===== src/rtl/multicycle_sequencer.sv =====
// Main state sequencer of the multicycle CPU54 core.
// Steps each instruction through IF/ID/EX/MEM/WB plus MDU-wait and trap entry,
// drives the per-state strobes and counts retired instructions.
// Optional feature: define MDU_TIMEOUT_EN to build the MDU watchdog that traps
// after MDU_TIMEOUT cycles in S_MDU without mdu_done.
module multicycle_sequencer #(
    parameter int CNT_W       = 32,
    parameter int MDU_TIMEOUT = 64
) (
    input  logic             clk,
    input  logic             reset,
    input  logic             run,
    input  logic             is_load,
    input  logic             is_store,
    input  logic             is_mdu,
    input  logic             is_wb,
    input  logic             is_trap,
    input  logic             mem_ready,
    input  logic             mdu_done,
    output logic [2:0]       state,
    output logic [4:0]       beat,
    output logic             mem_req,
    output logic             IR_in,
    output logic             PC_in,
    output logic             mdu_start,
    output logic             rf_we_en,
    output logic             exc_entry,
    output logic             instr_done,
    output logic             timeout,
    output logic [CNT_W-1:0] instret
);

    typedef enum logic [2:0] {
        S_IF   = 3'd0,
        S_ID   = 3'd1,
        S_EX   = 3'd2,
        S_MEM  = 3'd3,
        S_WB   = 3'd4,
        S_MDU  = 3'd5,
        S_TRAP = 3'd6
    } state_t;

    state_t cur, nxt;
    logic   to_hit;

`ifdef MDU_TIMEOUT_EN
    localparam logic [7:0] TO_LAST = 8'(MDU_TIMEOUT - 1);
    logic [7:0] to_cnt;

    // Watchdog counter: zero outside S_MDU, so it starts at 0 on every entry
    always_ff @(posedge clk or negedge reset) begin
        if (!reset)
            to_cnt <= 8'd0;
        else if (cur != S_MDU)
            to_cnt <= 8'd0;
        else
            to_cnt <= to_cnt + 8'd1;
    end

    assign to_hit = (to_cnt == TO_LAST);
`else
    // Without the watchdog S_MDU waits forever; keep the parameter referenced
    logic unused_cfg;
    assign unused_cfg = ^(8'(MDU_TIMEOUT));
    assign to_hit     = 1'b0;
`endif

    // State register
    always_ff @(posedge clk or negedge reset) begin
        if (!reset)
            cur <= S_IF;
        else
            cur <= nxt;
    end

    // Retired-instruction counter, wraps silently
    always_ff @(posedge clk or negedge reset) begin
        if (!reset)
            instret <= '0;
        else if (instr_done)
            instret <= instret + CNT_W'(1);
    end

    // Next-state and strobe decode; strobes are suppressed while reset is held
    always_comb begin
        nxt        = cur;
        beat       = 5'b00000;
        mem_req    = 1'b0;
        IR_in      = 1'b0;
        PC_in      = 1'b0;
        mdu_start  = 1'b0;
        rf_we_en   = 1'b0;
        exc_entry  = 1'b0;
        instr_done = 1'b0;
        timeout    = 1'b0;
        case (cur)
            S_IF:  beat = 5'b00001;
            S_ID:  beat = 5'b00010;
            S_EX:  beat = 5'b00100;
            S_MEM: beat = 5'b01000;
            S_WB:  beat = 5'b10000;
            default: beat = 5'b00000;
        endcase
        if (reset) begin
            case (cur)
                S_IF: begin
                    mem_req = run;
                    if (run && mem_ready) begin
                        IR_in = 1'b1;
                        nxt   = S_ID;
                    end
                end
                S_ID: begin
                    nxt = is_trap ? S_TRAP : S_EX;
                end
                S_EX: begin
                    if (is_mdu) begin
                        mdu_start = 1'b1;
                        nxt       = S_MDU;
                    end else if (is_load || is_store) begin
                        nxt = S_MEM;
                    end else if (is_wb) begin
                        nxt = S_WB;
                    end else begin
                        PC_in      = 1'b1;
                        instr_done = 1'b1;
                        nxt        = S_IF;
                    end
                end
                S_MEM: begin
                    mem_req = 1'b1;
                    if (mem_ready) begin
                        if (is_load) begin
                            nxt = S_WB;
                        end else begin
                            PC_in      = 1'b1;
                            instr_done = 1'b1;
                            nxt        = S_IF;
                        end
                    end
                end
                S_WB: begin
                    rf_we_en   = 1'b1;
                    PC_in      = 1'b1;
                    instr_done = 1'b1;
                    nxt        = S_IF;
                end
                S_MDU: begin
                    if (mdu_done) begin
                        if (is_wb) begin
                            nxt = S_WB;
                        end else begin
                            PC_in      = 1'b1;
                            instr_done = 1'b1;
                            nxt        = S_IF;
                        end
                    end else if (to_hit) begin
                        timeout = 1'b1;
                        nxt     = S_TRAP;
                    end
                end
                S_TRAP: begin
                    exc_entry = 1'b1;
                    PC_in     = 1'b1;
                    nxt       = S_IF;
                end
                default: nxt = S_IF;
            endcase
        end
    end

    assign state = cur;

endmodule


===== config.mk =====
export PLATFORM = asap7
export DESIGN_NAME = multicycle_sequencer
export DESIGN_NICKNAME = d
export VERILOG_FILES = /design/src/rtl/multicycle_sequencer.sv
export SDC_FILE = /design/constraint.sdc
export NUM_CORES = 1
export LEC_CHECK = 0
export CORE_ASPECT_RATIO = 1.5
export CORE_MARGIN = 1
export CORE_UTILIZATION = 34
export CORNER = TC
export CTS_BUF_LIST = BUFx16f_ASAP7_75t_R
export DETAILED_ROUTE_END_ITERATION = 8
export DONT_BUFFER_PORTS = 1
export SLEW_MARGIN = 20
export SYNTH_ARGS = -nofsm -noshare
export SYNTH_HDL_FRONTEND = slang
export SYNTH_SLANG_ARGS = --single-unit

===== constraint.sdc =====
# times in ps, capacitances in fF
create_clock -name clk -period 650 [get_ports clk]
set_input_delay 65 -clock clk [delete_from_list [all_inputs] [get_ports clk]]
set_output_delay 65 -clock clk [all_outputs]
set_load 2 [all_outputs]

==> results of run 1 <==
[critical path: cells and delay by family (launching register included)]
| kind | cells | cell delay [ps] |
|---|---|---|
| buf+inv | 1 | 30 |
| flops | 1 | 86 |
| simple gates | 3 | 158 |
[logic make-up after synthesis]
group	count (synthesis)
AND/OR/NAND/NOR	88
other	2
flip-flops	35
XOR/XNOR	32
buffers and inverters	59
AO/OA/AOI/OAI	15
[Yosys cell counts, drive strengths merged (2+ instances only)]
cell type,number,share of area
AND2,6,0.018
AND3,19,0.051
OR4,8,0.025
INV,47,0.065
NOR2,11,0.029
AO21,9,0.024
DFFASRHQN,35,0.40
AND4,14,0.045
OR3,9,0.024
BUF,12,0.041
XNOR2,32,0.17
OA21,3,0.0093
AND5,16,0.062
OR5,2,0.0071
[power groups by stage]
stage               Combinational [mW]  Sequential [mW]  Clock (mW)
global route                     0.177            0.153      0.0877
global placement                 0.168            0.150           0
CTS                              0.170            0.150      0.0856
detailed placement               0.169            0.151           0
finish                           0.168            0.149      0.0845
floorplan                        0.168            0.143           0
[through the flow]
stage	hold WS [ps]	total power, mW	cell area (µm²)	setup WS, ps
after global routing	0.0602	0.418	37.6	253
final	1.86	0.402	37.6	263
after detailed placement	44.6	0.320	35.8	305
after CTS	0.596	0.405	37.6	261
after floorplan	43.8	0.311	34.6	348
after global placement	44.8	0.318	35.8	307
[state kept, by name, indices dropped and copies added, names as in the netlist]
register / count
instret: 32
state: 3
[final cells by class]
class                   count  area share
multi-input cells         135       0.431
flip-flops and latches     35       0.353
well taps                  88      0.0682
inverters                  47      0.0574
clock buffers               5      0.0426
tie cells                  36      0.0419
clock inverters             3     0.00620
[how the worst min path moves through the flow]
stage,slack (ps),end,startpoint,cells past startpoint
global placement,45,instret[29]$_DFFE_PN0P_,reset,0
CTS,0.6,instret[19]$_DFFE_PN0P_,reset,0
detailed placement,45,instret[29]$_DFFE_PN0P_,reset,0
floorplan,44,instret[0]$_DFFE_PN0P_,reset,0
global route,0.06,instret[27]$_DFFE_PN0P_,reset,0
finish,2,instret[27]$_DFFE_PN0P_,reset,0
[routing by layer]
layer	share of wire	vias to the layer above	GRT usage
M5	0.073	0	0.0288
M3	0.53	108	0.124
M7	0	-	0
M4	0.074	47	0.0227
M2	0.32	1229	0.108
M1	-	753	-
M6	0	0	0
==> run_results.csv, run 1 <==
group,metric,value,unit
clock_tree,clkTransAtPathRegs,10,ps
route,routed_wl,645,µm
place,io_buffer_count,0,
place,hpwlAfterDp,475,µm
critical_path,r2r_slack,304,ps
route,drc_errors,0,
critical_path,crit_end,"instr_done",
status,outcome,"finished, final reports clean",
floorplanning,num_rows,44,
critical_path,endpoint_kind,"primary output",
timing,finalCritPeriodShare,0.595,
clock_tree,cts-htree-levels,2,
floorplanning,die-area,142,µm²
clock_tree,insertion_delay,40,ps
power,switching_power,0.170,mW
clock_tree,cts_sinks,35,
power,pwr-share-comb,0.418,
clock_tree,cts_resized,0,
timing,rsz0062_at_grt,"false",
yosys,ys_async_sr_fraction,1.00,
power,p_per_area,10700,nW/µm²
clock_tree,numCtsBuffers,5,
critical_path,cpMaxStageDelayCell,"DFFASRHQNx1",
route,ant_nets,0,
yosys,synth_top_flop_cell,"DFFASRHQNx1",
power,switching_share,0.424,
yosys,synthSimpleGateAreaFrac,0.271,
global_routing,grt_start_max_net_pins,75,
floorplanning,die_width,10.1,µm
route,wl_m3,341,µm
global_routing,gr-total-overflow,0,
route,route.m4.wl,48,µm
power,leakage,25.4,nW
layout,multi_input_area,16.2,µm²
yosys,yosysWarnings,1,
floorplanning,initial_core_util,0.348,
timing,setup_viol,0,
yosys,avgSynthCellArea,0.143,µm²
timing,fmax,2590,MHz
layout,final_nets,270,
critical_path,startpoint,"state[2]$_DFFE_PN0P_",
critical_path,cp.required,585,ps
route,wl_m2,208,µm
yosys,synth_fa_ha_area_frac,0,
route,first_iter_violations,73,
global_routing,grt_pass1_wl,1030,µm
critical_path,worstSetupPathType,"reg2out",
clock_tree,cts_hold_buf,0,
clock_tree,cts.path.max_buffers,2,
timing,tightest_slew,122,ps
layout,ff_latch_area,13.3,µm²
critical_path,r2r_end,"instret[23]$_DFFE_PN0P_",
timing,maxSlewHeadroom,0.618,
timing,period_needed,387,ps
yosys,netlist_area,33.1,µm²
critical_path,worstPathMaxFanout,32,
critical_path,path_cells,"INVx3 -> AND5x1 -> OR4x2 -> AND2x4",
place,gp_congestion,0.552,
power,irDropWorstVdd,2.24,mV
layout,synthToLayoutAreaGrowth,13.8,%
layout,stdcell_count,349,
critical_path,cpPeakStageDelay,86,ps
power,internal_power,0.231,mW
floorplanning,io_pins,58,
layout,n_antenna_cell,0,
route,via_count,2137,
global_routing,grt_use_total,0.0581,
yosys,netlist_instances,231,
layout,layout_commonest_cell,"INVx1",
timing,fin_tns_setup,0,ps
yosys,synth_comb_area_leader,"simple AND/OR/NAND/NOR gates",
route,wl_per_cell,1.85,µm
yosys,synthXorXnorAreaFrac,0.169,
route,viasPerCell,6.12,
timing,hold_viol_final,0,
clock_tree,tritoncts,"done",
power,seqPwrFrac,0.371,
critical_path,reg2reg_from,"state[2]$_DFFE_PN0P_",
critical_path,arrival,322,ps
layout,nFillCells,489,
critical_path,crit_path_start_kind,"flip-flop",
power,p_clk_frac,0.210,
flow_run,max_cap_viol_count,0,
yosys,synth_compound_area_frac,0.0507,
yosys,ys_seq_elements,35,
yosys,ys_seq_area_frac,0.401,
clock_tree,cts_setup_buffers,0,
worst_hold_path,min_path_type,"in2async",
layout,final_cell_mix,"44 x INVx1, 35 x DFFASRHQNx1, 35 x TIEHIx1, 31 x XNOR2x1, 18 x AND3x1",
critical_path,reg2regPathDepth,5,
floorplanning,core_area,94.9,µm²
route,drt_first_pass_iters,3,
clock_tree,cts_root_buf,"BUFx16f",
place,dpl.cell_count,341,
timing,drv_slew,0,
timing,finalClockSkew,2.17,ps
floorplanning,die_height,14.1,µm
layout,drive_gt1_frac,0.123,
yosys,yosysUniqueCellTypes,34,
layout,final_core_util,0.396,
global_routing,grt_pass1_vias,2034,
Power figures use the tool's default switching activity.
==> run 2, diff against run 1 <==
==> constraint.sdc (replaced) <==
# times in ps, capacitances in fF
create_clock -name clk -period 353 [get_ports clk]
set_input_delay 35.3 -clock clk [delete_from_list [all_inputs] [get_ports clk]]
set_output_delay 35.3 -clock clk [all_outputs]
set_load 2 [all_outputs]
==> run 2 against run 1 <==
Clock skew up 0.42 ps. Worst setup slack worse by 250 ps. Register-to-register slack worse by 270 ps. Utilization grew 0.80 points. Largest cell class unchanged.
==> run_results.csv, run 2 (synthesized netlist as in run 1, its figures left out) <==
group,metric,value,unit
place,dpl.cell_count,348,
critical_path,worstPathMaxFanout,13,
floorplanning,die_width,10.1,µm
route,wl_m3,346,µm
worst_hold_path,hold_start,"reset",
route,wl_m2,211,µm
critical_path,arrival,302,ps
critical_path,endpoint_kind,"primary output",
power,irDropWorstVdd,3.59,mV
flow_run,max_cap_viol_count,0,
clock_tree,insertion_delay,40,ps
global_routing,grt_use_total,0.0584,
place,io_buffer_count,0,
timing,maxSlewHeadroom,0.514,
power,p_clk_frac,0.199,
layout,nFillCells,487,
route,ant_nets,0,
layout,drive_gt1_frac,0.145,
critical_path,reg2regPathDepth,6,
clock_tree,cts_sinks,35,
layout,largest_reg_flops,32,
route,drt_first_pass_iters,3,
clock_tree,cts_root_buf,"BUFx16f",
route,wl_per_cell,1.84,µm
critical_path,worstSetupPathType,"reg2out",
timing,setup_viol,0,
layout,final_cell_mix,"45 x INVx1, 35 x DFFASRHQNx1, 35 x TIEHIx1, 31 x XNOR2x1, 18 x AND3x1",
worst_hold_path,min_path_type,"in2reg",
power,seqPwrFrac,0.359,
floorplanning,die-area,142,µm²
power,leakage,26.6,nW
route,drc_errors,0,
floorplanning,die_height,14.1,µm
global_routing,grt_pass1_wl,1040,µm
timing,tightest_slew,155,ps
clock_tree,tritoncts,"done",
route,via_count,2171,
clock_tree,numCtsBuffers,5,
critical_path,crit_path_start_kind,"flip-flop",
layout,stdcell_count,357,
global_routing,gr-total-overflow,0,
timing,finalClockSkew,2.59,ps
power,internal_power,0.442,mW
worst_hold_path,whs_path_depth,2,
place,gp_congestion,0.555,
clock_tree,cts.path.max_buffers,2,
status,outcome,"finished, final reports clean",
layout,layout_commonest_cell,"INVx1",
clock_tree,cts_resized,0,
critical_path,r2r_slack,34,ps
power,p_per_area,19800,nW/µm²
timing,rsz0062_at_grt,"false",
timing,drv_slew,0,
timing,fmax,2970,MHz
critical_path,r2r_end,"instret[11]$_DFFE_PN0P_",
layout,synthToLayoutAreaGrowth,16.1,%
layout,n_antenna_cell,0,
floorplanning,initial_core_util,0.348,
worst_hold_path,hold_path_end,"instret[26]$_DFFE_PN0P_",
power,switching_power,0.318,mW
route,viasPerCell,6.08,
timing,period_needed,337,ps
layout,largest-register,"instret",
clock_tree,clkTransAtPathRegs,11,ps
timing,finalCritPeriodShare,0.954,
critical_path,cp.required,318,ps
critical_path,reg2reg_from,"state[2]$_DFFE_PN0P_",
timing,fin_tns_setup,0,ps
power,p_total,0.760,mW
route,route.m4.wl,54,µm
floorplanning,io_pins,58,
power,pwr-share-comb,0.443,
layout,final_nets,278,
clock_tree,cts-htree-levels,2,
route,routed_wl,656,µm
global_routing,grt_start_max_net_pins,41,
place,hpwlAfterDp,490,µm
floorplanning,core_area,94.9,µm²
floorplanning,num_rows,44,
timing,hold_viol_final,0,
route,first_iter_violations,58,
power,switching_share,0.419,
global_routing,grt_pass1_vias,2068,
[run 2: routing by layer]
layer  vias up  GRT usage  share of wire
M5           0     0.0255          0.066
M7           -          0              0
M2        1220      0.114           0.32
M6           0          0              0
M3         135      0.123           0.53
M4          46     0.0213          0.082
M1         770          -              -
[run 2: worst max path at each step]
stage	start	end	slack, ps	depth (start not counted)
final	state[2]$_DFFE_PN0P_	instr_done	16	5
after global routing	state[2]$_DFFE_PN0P_	instr_done	11	5
after CTS	state[1]$_DFFE_PN0P_	instr_done	18	5
after detailed placement	state[1]$_DFFE_PN0P_	instret[11]$_DFFE_PN0P_	34	6
after global placement	state[2]$_DFFE_PN0P_	instret[11]$_DFFE_PN0P_	37	6
after floorplan	state[2]$_DFFE_PN0P_	instret[22]$_DFFE_PN0P_	56	6
[run 2: area by class of cell]
class                           count  area, µm²  share of cell area
Tap cell                           88       2.57              0.0669
Tie cell                           36       1.57              0.0410
Sequential cell                    35       13.3               0.346
Multi-Input combinational cell    135       16.2               0.422
Timing Repair Buffer                8      0.802              0.0209
Inverter                           47       2.16              0.0562
Clock buffer                        5       1.60              0.0418
Clock inverter                      3      0.190             0.00494
[run 2: power groups by stage]
| stage | Combinational [mW] | Clock (mW) | Sequential (mW) |
|---|---|---|---|
| 2_1_floorplan | 0.310 | 0 | 0.262 |
| 3_3_place_gp | 0.334 | 0 | 0.274 |
| 3_5_place_dp | 0.334 | 0 | 0.276 |
| 4_1_cts | 0.338 | 0.153 | 0.273 |
| 5_1_grt | 0.352 | 0.157 | 0.279 |
| 6_report | 0.336 | 0.151 | 0.272 |
[run 2: metrics by stage]
step	hold WS, ps	setup slack (ps)	util	cell area [µm²]
floorplan	14.1	56.3	-	34.6
global placement	15.1	37.1	0.385	36.5
detailed placement	14.9	33.6	0.385	36.5
CTS	17.7	18.1	0.404	38.4
global route	21.6	10.7	0.404	38.4
finish	22.2	16.1	0.404	38.4
[run 2: timing repair]
item / 4_1_cts / 5_1_grt
setup buffers: 0 / 0
hold endpoints to repair: 35 / 0
hold buffers: 1 / 0
[run 2: worst max-delay path, stage by stage, from the launching register on]
cell	delay, ps
DFFASRHQNx1	85
INVx3	22
AND5x1	30
OR4x2	65
BUFx6f	33
AND2x4	23
==> run 3, diff against run 2 <==
--- a/config.mk
+++ b/config.mk
@@ -7,12 +7,12 @@
 export LEC_CHECK = 0
 export CORE_ASPECT_RATIO = 1.5
 export CORE_MARGIN = 1
-export CORE_UTILIZATION = 34
+export CORE_UTILIZATION = 57
 export CORNER = TC
 export CTS_BUF_LIST = BUFx16f_ASAP7_75t_R
 export DETAILED_ROUTE_END_ITERATION = 8
 export DONT_BUFFER_PORTS = 1
-export SLEW_MARGIN = 20
+export PLACE_DENSITY = 0.78
 export SYNTH_ARGS = -nofsm -noshare
 export SYNTH_HDL_FRONTEND = slang
 export SYNTH_SLANG_ARGS = --single-unit
==> run 3 against run 2 <==
Worst setup slack gained 5.0 ps. Register-to-register slack lost 12 ps. Utilization grew 26 points. Critical path type unchanged. Total power shrank 2.3%.
==> run_results.csv, run 3 (synthesized netlist as in run 1, its figures left out) <==
group,metric,value,unit
place,dpl.cell_count,324,
timing,setup_viol,0,
floorplanning,io_pins,58,
power,leakage,25.9,nW
power,p_per_area,19900,nW/µm²
layout,largest_reg_flops,32,
layout,design_area,37.4,µm²
critical_path,endpoint_kind,"primary output",
timing,fin_tns_setup,0,ps
timing,finalClockSkew,3.09,ps
route,drc_errors,0,
global_routing,grt_pass1_vias,2048,
flow_run,max_cap_viol_count,0,
power,p_clk_frac,0.199,
route,routed_wl,630,µm
worst_hold_path,min_path_type,"in2reg",
layout,drive_gt1_frac,0.128,
timing,fmax,3010,MHz
layout,stdcell_count,334,
timing,maxSlewHeadroom,0.529,
power,switching_share,0.422,
layout,layout_commonest_cell,"INVx1",
clock_tree,cts_root_buf,"BUFx16f",
layout,nFillCells,319,
clock_tree,cts-htree-levels,2,
global_routing,grt_start_max_net_pins,41,
floorplanning,num_rows,34,
floorplanning,die-area,93.1,µm²
place,gp_congestion,0.519,
timing,period_needed,332,ps
layout,final_cell_mix,"46 x INVx1, 35 x DFFASRHQNx1, 35 x TIEHIx1, 31 x XNOR2x1, 18 x AND3x1",
place,hpwlAfterDp,445,µm
route,drt_first_pass_iters,2,
route,ant_nets,0,
route,via_count,2178,
floorplanning,core_area,56.5,µm²
power,p_total,0.743,mW
layout,largest-register,"instret",
critical_path,crit_path_start_kind,"flip-flop",
critical_path,arrival,297,ps
status,outcome,"finished, final reports clean",
layout,synthToLayoutAreaGrowth,13.1,%
route,wl_m3,347,µm
timing,hold_viol_final,0,
floorplanning,die_width,8.22,µm
route,route.m4.wl,64,µm
route,wl_m2,179,µm
power,pwr-share-comb,0.435,
layout,n_antenna_cell,0,
critical_path,cp.required,318,ps
clock_tree,cts_resized,0,
clock_tree,numCtsBuffers,5,
power,switching_power,0.313,mW
clock_tree,clkTransAtPathRegs,9,ps
global_routing,gr-total-overflow,0,
clock_tree,cts.path.max_buffers,2,
timing,finalCritPeriodShare,0.940,
critical_path,worstPathMaxFanout,16,
clock_tree,cts_sinks,35,
route,top_layer,"M5",
global_routing,grt_use_total,0.0849,
floorplanning,die_height,11.3,µm
timing,drv_slew,0,
clock_tree,insertion_delay,41,ps
timing,tightest_slew,151,ps
clock_tree,tritoncts,"done",
global_routing,grt_pass1_wl,986,µm
power,irDropWorstVdd,5.17,mV
power,internal_power,0.429,mW
place,io_buffer_count,0,
route,viasPerCell,6.52,
timing,rsz0062_at_grt,"false",
layout,final_nets,275,
power,seqPwrFrac,0.366,
floorplanning,initial_core_util,0.585,
route,wl_per_cell,1.89,µm
place,placed_cell_area,35.5,µm²
critical_path,worstSetupPathType,"reg2out",
route,first_iter_violations,37,
-- run 3: critical path: stages (launching register included) --
cell and delay, ps:
DFFASRHQNx1 86, INVx4 26, AND5x1 34, OR4x2 69, AND2x4 35
-- run 3: cell type report --
type                    count  area (µm²)  share of cell area
well taps                  68        1.98              0.0530
repair buffers              4       0.335             0.00897
clock inverters             3       0.146             0.00390
inverters                  47        2.16              0.0577
multi-input cells         136        16.3               0.436
tie cells                  36        1.57              0.0421
clock buffers               5        1.60              0.0429
flip-flops and latches     35        13.3               0.355
-- run 3: worst paths after layout --
kind | start | endpoint | slack [ps] | cells after the start
min in group asynchronous | reset | instret[29]$_DFFE_PN0P_ | 23 | 1
worst min register to register | instret[31]$_DFFE_PN0P_ | instret[31]$_DFFE_PN0P_ | 58 | 1
max in group asynchronous | reset | instret[14]$_DFFE_PN0P_ | 297 | 1
worst max register to register | state[0]$_DFFE_PN0P_ | instret[14]$_DFFE_PN0P_ | 21 | 5
worst max-delay path | state[0]$_DFFE_PN0P_ | instr_done | 21 | 4
worst min-delay path | reset | instret[26]$_DFFE_PN0P_ | 23 | 2
-- run 3: what timing repair did --
item,in CTS,in global routing
hold endpoints to repair,35,0
hold buffers,1,0
setup buffers,0,0
setup endpoints to repair,0,1
-- run 3: stage by stage --
step / hold WS (ps) / setup slack (ps) / utilization
after floorplan: 14.1 / 56.3 / -
after global placement: 15.2 / 25.9 / 0.627
after detailed placement: 14.9 / 22.3 / 0.627
after CTS: 18.1 / 5.85 / 0.660
after global routing: 22.3 / 13.0 / 0.662
final: 22.8 / 21.1 / 0.662
-- run 3: power by group through the flow --
stage	combinational (mW)	sequential (mW)	clock, mW
final	0.323	0.272	0.148
after global routing	0.338	0.277	0.154
after CTS	0.321	0.272	0.149
after detailed placement	0.317	0.274	0
after global placement	0.314	0.272	0
after floorplan	0.310	0.262	0
-- run 3: routing by layer --
layer  up-vias  GRT usage
M5           0     0.0370
M4          45     0.0394
M1         769          -
M6           0          0
M2        1221      0.153
M7           -          0
M3         143      0.187
